## config.mk

```make
export PLATFORM = asap7
export DESIGN_NAME = serial_adder
export DESIGN_NICKNAME = d
export VERILOG_FILES = /design/src/rtl/serial_adder.sv
export SDC_FILE = /design/constraint.sdc
export NUM_CORES = 1
export LEC_CHECK = 0
export ABC_AREA = 1
export BUFFER_PORTS_ARGS = -buffer_cell BUFx2_ASAP7_75t_R
export CELL_PAD_IN_SITES_DETAIL_PLACEMENT = 1
export CELL_PAD_IN_SITES_GLOBAL_PLACEMENT = 1
export CORE_ASPECT_RATIO = 0.9
export CORE_MARGIN = 2
export CORE_UTILIZATION = 25
export CORNER = BC
export DETAILED_ROUTE_END_ITERATION = 6
export GPL_ROUTABILITY_DRIVEN = 0
export PLACE_DENSITY_LB_ADDON = 0.1
export SLEW_MARGIN = 5
export SYNTH_ARGS = -nofsm -noshare
export SYNTH_HDL_FRONTEND = slang
export SYNTH_SLANG_ARGS = --single-unit
```

## constraint.sdc

```tcl
# times in ps, capacitances in fF
create_clock -name CLK -period 150 [get_ports CLK]
set_input_delay 15 -clock CLK [delete_from_list [all_inputs] [get_ports CLK]]
set_output_delay 15 -clock CLK [all_outputs]
set_load 1 [all_outputs]
```

## src/rtl/serial_adder.sv

```systemverilog
// serial_adder: bit-serial adder, one full-adder cell, LSB first.
// A START accepted in IDLE or FIN loads the operands; WIDTH SHIFT cycles
// later the result appears in FIN with a one-cycle DONE pulse.
// Optional build macro SERIAL_ADDER_SUB_EN adds a SUB input that turns the
// operation into A-B (C_OUT=1 then means no borrow).
module serial_adder #(
  parameter int WIDTH = 32
) (
  input  logic             CLK,
  input  logic             RST,
  input  logic             START,
  input  logic [WIDTH-1:0] A,
  input  logic [WIDTH-1:0] B,
  input  logic             C_IN,
`ifdef SERIAL_ADDER_SUB_EN
  input  logic             SUB,
`endif
  output logic [WIDTH-1:0] SUM,
  output logic             C_OUT,
  output logic             OVF,
  output logic             BUSY,
  output logic             DONE
);

  localparam int CW = $clog2(WIDTH);
  localparam logic [CW-1:0] LAST = CW'(WIDTH - 1);

  typedef enum logic [1:0] {
    IDLE  = 2'd0,
    SHIFT = 2'd1,
    FIN   = 2'd2
  } state_t;

  state_t           r_state;
  state_t           w_next;
  logic [WIDTH-1:0] r_a;
  logic [WIDTH-1:0] r_b;
  logic             r_carry;
  logic [CW-1:0]    r_cnt;

  logic             w_accept;
  logic             w_last;
  logic             w_sum_bit;
  logic             w_carry_out;
  logic [WIDTH-1:0] w_b_load;
  logic             w_c_load;

  // Operand and initial carry selection at load time.
`ifdef SERIAL_ADDER_SUB_EN
  assign w_b_load = SUB ? ~B : B;
  assign w_c_load = SUB ? 1'b1 : C_IN;
`else
  assign w_b_load = B;
  assign w_c_load = C_IN;
`endif

  // START is only honoured outside SHIFT; an operation cannot be aborted.
  assign w_accept = START && (r_state != SHIFT);
  assign w_last   = (r_cnt == LAST);

  // The single full-adder cell working on the current LSB pair.
  assign w_sum_bit   = r_a[0] ^ r_b[0] ^ r_carry;
  assign w_carry_out = (r_a[0] & r_b[0]) | (r_carry & (r_a[0] ^ r_b[0]));

  assign BUSY = (r_state == SHIFT);
  assign DONE = (r_state == FIN);

  // State register with synchronous reset.
  // NOTE: clocked blocks use non-blocking (<=) so every register samples
  // pre-edge values; blocking here would create order-dependent behaviour.
  always_ff @(posedge CLK) begin
    if (RST) r_state <= IDLE;
    else     r_state <= w_next;
  end

  // Next-state logic: SHIFT runs until the counter reaches WIDTH-1.
  // NOTE: w_next gets a default before the case so no path leaves it
  // unassigned, which would otherwise infer a latch.
  always_comb begin
    w_next = r_state;
    case (r_state)
      IDLE:    if (START) w_next = SHIFT;
      SHIFT:   if (w_last) w_next = FIN;
      FIN:     w_next = START ? SHIFT : IDLE;
      default: w_next = IDLE;
    endcase
  end

  // Datapath: operand load on accept, one bit per SHIFT cycle, flags on the last bit.
  always_ff @(posedge CLK) begin
    if (RST) begin
      r_a     <= '0;
      r_b     <= '0;
      r_carry <= 1'b0;
      r_cnt   <= '0;
      SUM     <= '0;
      C_OUT   <= 1'b0;
      OVF     <= 1'b0;
    end else if (w_accept) begin
      r_a     <= A;
      r_b     <= w_b_load;
      r_carry <= w_c_load;
      r_cnt   <= '0;
    end else if (r_state == SHIFT) begin
      r_a     <= r_a >> 1;
      r_b     <= r_b >> 1;
      r_carry <= w_carry_out;
      SUM     <= {w_sum_bit, SUM[WIDTH-1:1]};
      if (w_last) begin
        // r_carry is the carry into the MSB during this final bit.
        C_OUT <= w_carry_out;
        OVF   <= r_carry ^ w_carry_out;
      end else begin
        r_cnt <= r_cnt + 1'b1;
      end
    end
  end

endmodule

```

# Word-level counts from Yosys, hierarchy flattened
# Index checks and enable logic that the tools add are counted.
[op_classes]
addsub = 1
reduce_logical = 8
bitwise = 8
n_eq_ne = 6
n_mux = 10
[ops]
columns = ["operator", "n"]
rows = [
  ["$mux 32", 4],
  ["$pmux 2 s3", 1],
  ["$reduce_and 2->1", 3],
  ["$add 5x1->5 const B", 1],
  ["$eq 5x5->1 const B", 1],
  ["$mux 2", 2],
  ["$ne 2x1->1 const B", 2],
  ["$mux 1", 3],
  ["$reduce_and 3->1", 1],
  ["$xor 1x1->1", 3],
  ["$and 1x1->1", 2],
  ["$eq 2x1->1 const B", 1],
  ["$eq 2x2->1 const B", 1],
  ["$logic_not 2->1", 1],
  ["$ne 2x2->1 const B", 1],
  ["$not 1->1", 2],
  ["$reduce_bool 2->1", 1],
  ["$reduce_or 2->1", 1],
  ["$logic_and 1x1->1", 1],
  ["$or 1x1->1", 1],
]
[word_totals]
out_inout_bits = 36
wordCells = 41
reg_bits = 106
inputBits = 68

# Depth between registers and ports, before layout
# Gate-level depths: netlist of run 1.
[logic_depth]
word_depth = 5
depth_mapped = 7
depth_no_buf = 6

# Worst setup path after synthesis of run 1
# No wires, ideal clock.
[synth_timing]
kind = "flip-flop to flip-flop"
start = "reg r_cnt[0]"
end = "reg r_cnt[0]"
arrival_time_ps = 136.0
setup_slack_ps = -1.5
n_path_buf = 0
required_time_ps = 134.6
stages_incl_launch_ff = 6
setup_ps = 15.4
synth_period_minus_slack_ps = 151.5
path_cell_list = "DFFHQNx1 > NOR2x1 > NAND2x1 > OAI21x1 > AND2x2 > NOR2x1"
[synth_via]
elab_chain_len = 3
elab_cells_between_ends = 4
cone_classes = "1 x add/sub; 1 x eq/ne; 1 x bitwise; 1 x reduce/logical"
[synth_rtl]
columns = ["element", "line_no", "text"]
rows = [
  ["from (decl)", "39", "logic [CW-1:0] r_cnt;"],
  ["from (signal assigned)", "114", "r_cnt <= r_cnt + 1'b1;"],
  ["parallel branches: the longest is 3 deep, another holds $add 5x1->5", "-", ""],
]
# Parallel ways; which one is timed is not known.
# A chain may end at the register's enable or synchronous reset.

# Worst setup path in the final report of run 1
[layout_timing]
start = "reg r_state[1]"
end = "reg r_b[29]"
[layout_via]
elab_chain_len = 3
elab_cells_between_ends = 5
cone_classes = "2 x eq/ne; 1 x mux; 2 x reduce/logical"
[layout_rtl]
columns = ["element", "line_no", "text"]
rows = [
  ["from (decl)", "34", "state_t r_state;"],
  ["from (signal assigned)", "73", "else r_state <= w_next;"],
  ["$ne 2x1->1", "58", "assign w_accept = START && (r_state != SHIFT);"],
  ["$logic_and 1x1->1", "58", ""],
  ["$mux 32 or $reduce_bool 2->1 (tied branches)", "-", ""],
  ["to (signal assigned)", "101", "r_b <= w_b_load;"],
  ["to (signal assigned)", "106", "r_b <= r_b >> 1;"],
  ["to (decl)", "37", "logic [WIDTH-1:0] r_b;"],
]
# Several ways; a longest one is shown, not always the timed one.

==> results of run 1 <==
## cells in the final DEF, fill, tap and decap left out, drive strengths merged
master	netlist	routed
AO21	1	1
FA	1	1
OAI21	6	6
NAND3	5	5
BUF	39	363
XOR2	2	2
NOR2	10	11
AOI21	72	72
OA21	63	63
CKINVDC	0	3
AOI211	1	1
AOI22	64	64
NAND2	67	67
AND3	1	1
DFFHQN	106	106
INV	109	110
AND2	4	4
## worst max-delay path: stages, from the launching register on
cell and delay (ps):
DFFHQNx1 41, INVx2 11, NOR2x2 13, BUFx6f 20
BUFx6f 14, NOR2x2 12, BUFx6f 20, AOI22x1 9
AOI21x1 10
## final cells by class
type | count | share of cell area
inverter | 109 | 0.04494
clock inverter | 4 | 0.009941
timing repair buffer | 351 | 0.2807
multi-input combinational | 298 | 0.3247
tap | 118 | 0.03214
clock buffer | 12 | 0.01893
sequential | 106 | 0.2887
## cells in the mapped netlist
cell	instances	area, µm²
AOI21x1	72	8.398
AO21x1	1	0.08748
INVx1	107	4.680
AND3x1	1	0.08748
XOR2x2	2	0.3208
INVx2	2	0.1166
AOI22x1	64	9.331
FAx1	1	0.2041
BUFx4f	1	0.1166
NAND2x1	67	5.861
OA21x2	63	6.430
BUFx6f	8	1.166
BUFx3	11	0.9623
BUFx2	17	1.239
NAND3x1	5	0.8019
NOR2x1	9	0.7873
BUFx5	2	0.2333
DFFHQNx1	106	30.91
OAI21x1	6	0.6998
AND2x2	4	0.3499
AOI211x1	1	0.1750
NOR2x2	1	0.1458
## cells by family (layout without fill, tap and decap cells)
logic type,count (synthesis),after routing,share of synthesized area
flops,106,106,0.4228
fa+ha+maj,1,1,0.002792
xor+xnor,2,2,0.004388
simple gates,87,88,0.1099
buf+inv,148,476,0.1165
compound gates,207,207,0.3436
## per-stage QoR
step	setup TNS (ps)	utilization	instance area [µm²]	std cells	hold WS, ps
global route	-1684	0.3749	107.1	998	0.01479
finish	-992.1	0.3749	107.1	998	1.531
global placement	-288.0	0.2965	84.68	770	30.57
CTS	-544.7	0.3635	103.8	968	-2.289
floorplan	0	-	73.16	551	15.85
detailed placement	-663.7	0.2965	84.68	770	30.85
## report_power, final
| group | internal (W) | switching (W) | leakage [nW] |
|---|---|---|---|
| combinational | 0.000363 | 0.000356 | 47.3 |
| clock | 0.000395 | 0.000419 | 2.23 |
| sequential | 0.00115 | 0.0000222 | 17.2 |
| total | 0.00191 | 0.000798 | 66.7 |
## registers in the layout (all words and copies together), names as in the netlist
register / cells
r_a: 32
r_b: 32
OVF: 1
SUM: 32
C_OUT: 1
r_carry: 1
r_state: 2
r_cnt: 5
## layer usage
layer  up-vias  share of wire  GRT usage
M4          63          0.065    0.02008
M7           -              0          0
M6           0              0          0
M3         159           0.47     0.1029
M5           0          0.038    0.01516
M2        3126           0.43     0.1143
M1        2433              -          -
## worst max-delay path by stage
stage                     slack [ps]        to  cells past startpoint
final                            -16   r_b[29]                      8
after global routing             -24    r_a[9]                      7
after CTS                        -12      BUSY                      4
after detailed placement         -12  r_cnt[3]                      5
after global placement            -7   r_b[11]                      5
after floorplan                  0.6   r_b[25]                      6
## timing repair
| action | 4_1_cts | 5_1_grt |
|---|---|---|
| resized for setup | 51 | 22 |
| hold buffers | 162 | 26 |
| setup buffers | 12 | 3 |
| pin swaps | 5 | 25 |
| cloned | 8 | 2 |
| setup endpoints to repair | 102 | 106 |
| endpoints found under the hold margin | 73 | 26 |
==> flow_summary.toml, run 1 <==
[setup_path]
cp_max_fo = 7
reg2reg_depth = 8
start_kind = "flip-flop"
worstPathArrival_ps = 207
endpoint_kind = "flip-flop"
reg2reg_from = "r_state[1]"
crit_required_ps = 191
path_class = "reg2reg"
crit_start = "r_state[1]"
r2r_setup_slack_ps = -16
timing.rr.end = "r_b[29]"

[routing]
wl_m4_um = 123
ant_nets = 0
wl_m3_um = 895
wl_per_cell_um = 1.904
vias = 5781
drt_iter0_drc = 58
drt-m2-wl_um = 808
drc_errors = 0
vias_per_cell = 5.793
wl_mm = 1.900
dr.pass1.iters = 2

[yosys]
yosysSeqAreaShare = 0.4228
synth_area_per_cell_um2 = 0.1327
syn-cell-area_um2 = 73.10
synth.distinct_cells = 22
synth_fp_nets = 620
synthesis.instances = 551
ys_warn_count = 1
synth_seq_cells = 106

[timing]
slew_headroom = 0.8400
worst_slew_pin_slew_ps = 51.21
drv_slew = 0
rsz0062_at_grt = "true"
fin_skew_ps = 4.031
fin_ws_ps = -16.41
finalSetupViolations = 96
hold_violations = 0
period_minus_slack_ps = 166.4
fmax_ghz = 6.009
post-route-period-util = 1.109

[layout]
nFillCells = 1732
drive_gt1_frac = 0.5170
nets = 944
multiInputGateArea_um2 = 34.76
synthToLayoutAreaGrowth_pct = 46.45
regArea_um2 = 30.91
antenna_cells = 0

[clocking]
clk_pin_slew_worst_paths_ps = 25
cts_buffers = 9
cts.path.max_buffers = 2
clk-insertion-delay-late_ps = 51
clock-sinks = 106
cts_tree = "built"
root_buffer = "BUFx4"
h-tree-depth = 3

[power]
total_leakage_power_nw = 66.74
total_power_w = 0.002711
cellPowerDensity_nw_per_um2 = 25320
peakVddDrop_v = 0.005607

[die]
ios = 104
die_y_um = 20.22
coreArea_um2 = 285.6
start_util = 0.2560
rows = 59
die_w_um = 22.03
dieArea_um2 = 445.4

[worst_hold_path]
hold_start = "A[27]"
hp-class = "in2reg"
min_to = "r_a[27]"
hold_depth = 5

[place]
dp_slack_ps = -11.75
place_hpwl_mm = 1.262
port_buffers = 103

[grt]
grt_pass1_vias = 5767
grt_pass1_wl_mm = 2.991
track_usage = 0.05184
grt_max_degree = 33
overflow = 0

[status]
violations = "setup timing"
status = "finished with violations"

[job]
cap_violations = 0
No activity file was read; power rests on OpenSTA's default activity.
==> inputs of run 2 (changes only) <==
- CORE_UTILIZATION: 25 -> 40
==> run 2 against run 1 <==
Net effect:
- the flow finishes with violations (hold timing, setup timing)
- die area is 31% lower
- cell area increased by 3.8%
- power up 2.6%
- cell count shrank 2.1%
- utilization up 26 points
- hold slack worse by 2.0 ps
- flip-flop and latch count unchanged
- clock power is 5.4% lower
- fmax is 1.2% lower
==> flow_summary.toml, run 2 (same netlist as run 1, synthesis figures left out) <==
[clocking]
root_buffer = "BUFx4"
cts.path.max_buffers = 2
clk_pin_slew_worst_paths_ps = 25
clock-sinks = 106
h-tree-depth = 3
cts_tree = "built"
cts_buffers = 9
clk-insertion-delay-late_ps = 51

[setup_path]
start_kind = "flip-flop"
crit_required_ps = 135
path_class = "reg2out"
cpMostUsedCell = "BUFx6f"
worstPathCellList = "BUFx3 > BUFx6f > AND2x4 > BUFx6f"
reg2reg_from = "r_state[0]"
endpoint_kind = "output pin"
crit_start = "r_state[0]"
crit_path_top_delay_cell = "DFFHQNx1"
cp_max_fo = 2
max_stage_delay_ps = 47
worstPathArrival_ps = 153

[die]
die_w_um = 18.25
start_util = 0.4160
dieArea_um2 = 307.1
coreArea_um2 = 175.7
ios = 104
die_y_um = 16.83
rows = 46

[layout]
drive_gt1_frac = 0.5390
largestRegisters = "SUM: 32 flops, r_a: 32 flops, r_b: 32 flops"
nFillCells = 1316
final_cell_mix = "BUFx2, DFFHQNx1, INVx1"
nets = 949
synthToLayoutAreaGrowth_pct = 52.07
antenna_cells = 0
mostFrequentLayoutCell = "BUFx2"

[timing]
fmax_ghz = 5.939
whs_ps = -0.5021
fin_skew_ps = 3.353
hold_violations = 1
fin_ws_ps = -18.38
slew_headroom = 0.7551
worst_slew_pin_slew_ps = 78.36
period_minus_slack_ps = 168.4
post-route-period-util = 1.123
drv_slew = 0
finalSetupViolations = 84
rsz0062_at_grt = "true"

[grt]
grt_pass1_wl_mm = 2.897
track_usage = 0.07201
grt_pass1_vias = 5785
grt_max_degree = 33
overflow = 0

[power]
cellPowerDensity_nw_per_um2 = 25020
peakVddDrop_v = 0.008231
total_leakage_power_nw = 73.24
total_power_w = 0.002781

[routing]
ant_nets = 0
vias_per_cell = 6.215
dr.pass1.iters = 4
wl_mm = 2.068
drt_iter0_drc = 57
vias = 6072
drc_errors = 0
wl_per_cell_um = 2.117

[place]
dp_slack_ps = -3.844
place_hpwl_mm = 1.141
port_buffers = 103

[worst_hold_path]
hp-class = "in2reg"
hold_start = "B[20]"

[status]
violations = "hold timing, setup timing"
status = "finished with violations"

[job]
cap_violations = 0
run 2: cell type report:
cell class,count,area (µm²),area share
tap,92,2.683,0.02413
inverter,109,4.855,0.04367
clock inverter,3,0.2770,0.002492
sequential,106,30.91,0.2780
clock buffer,13,2.100,0.01889
timing repair buffer,357,34.67,0.3119
multi-input combinational,297,35.68,0.3209
run 2: timing repair:
item / 4_1_cts / 5_1_grt
endpoints found under the hold margin: 71 / 19
gates cloned: 5 / 12
setup endpoints to repair: 56 / 106
setup buffers: 9 / 24
resized for setup: 39 / 94
pin swaps: 15 / 69
hold buffers: 155 / 19
run 2: metal layers:
layer | global-route usage | part of all wire | wire length [µm]
M2 | 0.1491 | 0.38 | 777
M3 | 0.1499 | 0.52 | 1077
M4 | 0.02705 | 0.065 | 134
M5 | 0.02240 | 0.038 | 79
M6 | 0 | 0 | 0
M7 | 0 | 0 | 0
run 2: critical path, delay by kind of cell (launching register included):
kind / cells / cell delay [ps]
flops: 1 / 47
simple gates: 1 / 12
buf+inv: 3 / 43
run 2: per-stage QoR:
stage | setup TNS (ps) | cell area, µm² | utilization | hold WS, ps | instances
detailed placement | -46.27 | 83.75 | 0.4766 | 29.72 | 740
global placement | -15.81 | 83.75 | 0.4766 | 29.61 | 740
CTS | -90.85 | 100.9 | 0.5741 | -1.889 | 925
finish | -606.8 | 111.2 | 0.6327 | -0.5021 | 977
global route | -1130 | 111.2 | 0.6327 | -0.8340 | 977
floorplan | 0 | 73.16 | - | 15.85 | 551
run 2: where the power goes:
group	internal, W	switching (W)
Clock	0.000389	0.000381
Combinational	0.000442	0.000392
Sequential	0.00115	0.0000226
run 2: final timing paths:
path                   to  slack, ps  cells past startpoint
hold reg to reg   SUM[31]         37                      1
setup / recovery     DONE        -18                      4
setup reg to reg   r_b[4]        -16                      7
hold / removal    r_b[20]       -0.5                      5
==> inputs of run 3 (changes only) <==
- CELL_PAD_IN_SITES_DETAIL_PLACEMENT: 1 -> 0
==> run 3 against run 2 <==
Net effect:
- the flow finishes with violations (setup timing)
- fmax grew 0.17%
- flip-flop and latch count unchanged
- utilization is 3.4 points lower
- die area did not move
- cell area decreased by 5.3%
- hold slack improved by 2.2 ps
- cell count shrank 2.1%
- clock-buffer cell count fell by 2
- non-clock buffer count fell by 21
==> flow_summary.toml, run 3 (same netlist as run 1, synthesis figures left out) <==
[status]
status = "finished with violations"
violations = "setup timing"

[die]
rows = 46
die_w_um = 18.25
die_y_um = 16.83
start_util = 0.4160
dieArea_um2 = 307.1
ios = 104
coreArea_um2 = 175.7

[grt]
grt_pass1_wl_mm = 2.587
track_usage = 0.06324
grt_max_degree = 33
grt_pass1_vias = 5439
overflow = 0

[timing]
post-route-period-util = 1.121
fmax_ghz = 5.949
fin_ws_ps = -18.09
slew_headroom = 0.7498
finalSetupViolations = 83
fin_skew_ps = 4.215
worst_slew_pin_slew_ps = 80.07
drv_slew = 0
finalSetupTns_ps = -772.0
period_minus_slack_ps = 168.1
hold_violations = 0
rsz0062_at_grt = "true"

[power]
total_leakage_power_nw = 66.65
pwr-share-clk = 0.263
peakVddDrop_v = 0.008791
p_sw_w = 0.0007767
p_int_w = 0.001796
pwr-share-comb = 0.280
cellPowerDensity_nw_per_um2 = 24440
switching_share = 0.3019
power_frac_seq = 0.457

[routing]
drc_errors = 0
wl_mm = 1.608
dr.pass1.iters = 3
wl_m3_um = 747
drt-m2-wl_um = 680
wl_m4_um = 105
vias_per_cell = 5.980
wl_per_cell_um = 1.682
ant_nets = 0
vias = 5717
drt_iter0_drc = 95

[layout]
fin_cells = 956
synthToLayoutAreaGrowth_pct = 44.02
largestRegisters = "SUM: 32 flops, r_a: 32 flops, r_b: 32 flops"
mostFrequentLayoutCell = "BUFx2"
nFillCells = 931
nets = 928
antenna_cells = 0
drive_gt1_frac = 0.5243
final_cell_mix = "BUFx2, DFFHQNx1, INVx1"

[setup_path]
path_class = "reg2reg"
crit_required_ps = 188
endpoint_kind = "flip-flop"
worstPathArrival_ps = 206
cp_max_fo = 8
start_kind = "flip-flop"

[clocking]
cts.path.max_buffers = 2
cts_tree = "built"
h-tree-depth = 3
cts_buffers = 9
clk_pin_slew_worst_paths_ps = 24
clock-sinks = 106
root_buffer = "BUFx4"
clk-insertion-delay-late_ps = 51

[worst_hold_path]
hp-class = "in2reg"

[place]
placedCellCount = 740
place_hpwl_mm = 1.070
port_buffers = 103

[job]
cap_violations = 0
## run 3: cell types whose count changed in the layout (fill, tap and decap cells not counted), sizes merged
cell,before,now
INV,112,113
BUF,370,347
CKINVDC,0,1
## run 3: layout make-up
cell class              count  area [µm²]  area share
repair buffers            336       29.25      0.2778
clock buffers              11       1.473     0.01399
inverters                 109       4.811     0.04570
multi-input cells         297       35.44      0.3367
clock inverters             5      0.7144    0.006786
flip-flops and latches    106       30.91      0.2936
well taps                  92       2.683     0.02548
## run 3: worst max-delay path, stage by stage (launching register included)
cell and delay (ps):
DFFHQNx1 40, INVx2 10, NOR2x2 12, BUFx3 17, NOR2x2 18, BUFx6f 21
BUFx12f 15, AOI22x1 9, AOI21x1 9
## run 3: layer usage
layer | global-route usage | vias up | part of all wire
M1 | - | 2399 | -
M2 | 0.1405 | 3064 | 0.42
M3 | 0.1200 | 198 | 0.46
M4 | 0.02468 | 56 | 0.065
M5 | 0.02318 | 0 | 0.047
M6 | 0 | 0 | 0
M7 | 0 | - | 0
## run 3: power groups by stage
stage          clock network [W]  logic [W]  registers (W)
6_report                0.000677   0.000721        0.00118
4_1_cts                 0.000685   0.000684        0.00118
5_1_grt                 0.000711   0.000755        0.00118
3_5_place_dp                   0   0.000528        0.00122
2_1_floorplan                  0   0.000400        0.00122
3_3_place_gp                   0   0.000525        0.00122
## run 3: worst paths after layout
kind                    from      end  slack, ps  depth (start not counted)
setup reg to reg  r_state[1]   r_a[9]        -18                          8
hold / removal          B[8]   r_b[8]          2                          5
setup / recovery  r_state[1]   r_a[9]        -18                          8
hold reg to reg      SUM[31]  SUM[31]         37                          1
## run 3: timing repair
action | CTS | global route
cloned | 6 | 2
setup buffers | 13 | 4
hold buffers | 156 | 23
resized for setup | 41 | 32
endpoints found under the hold margin | 69 | 23
setup endpoints to repair | 42 | 106
pin swaps | 29 | 30
## run 3: per-stage QoR
| step | power, W | setup WS (ps) | hold slack (ps) | area, µm² | util |
|---|---|---|---|---|---|
| 2_1_floorplan | 0.001618 | 0.6196 | 15.85 | 73.16 | - |
| 3_3_place_gp | 0.001743 | -1.976 | 29.61 | 83.75 | 0.4766 |
| 3_5_place_dp | 0.001746 | -3.243 | 29.86 | 83.75 | 0.4766 |
| 4_1_cts | 0.002545 | -18.57 | -2.023 | 101.7 | 0.5786 |
| 5_1_grt | 0.002646 | -23.25 | -0.4038 | 105.3 | 0.5992 |
| 6_report | 0.002573 | -18.09 | 1.740 | 105.3 | 0.5992 |
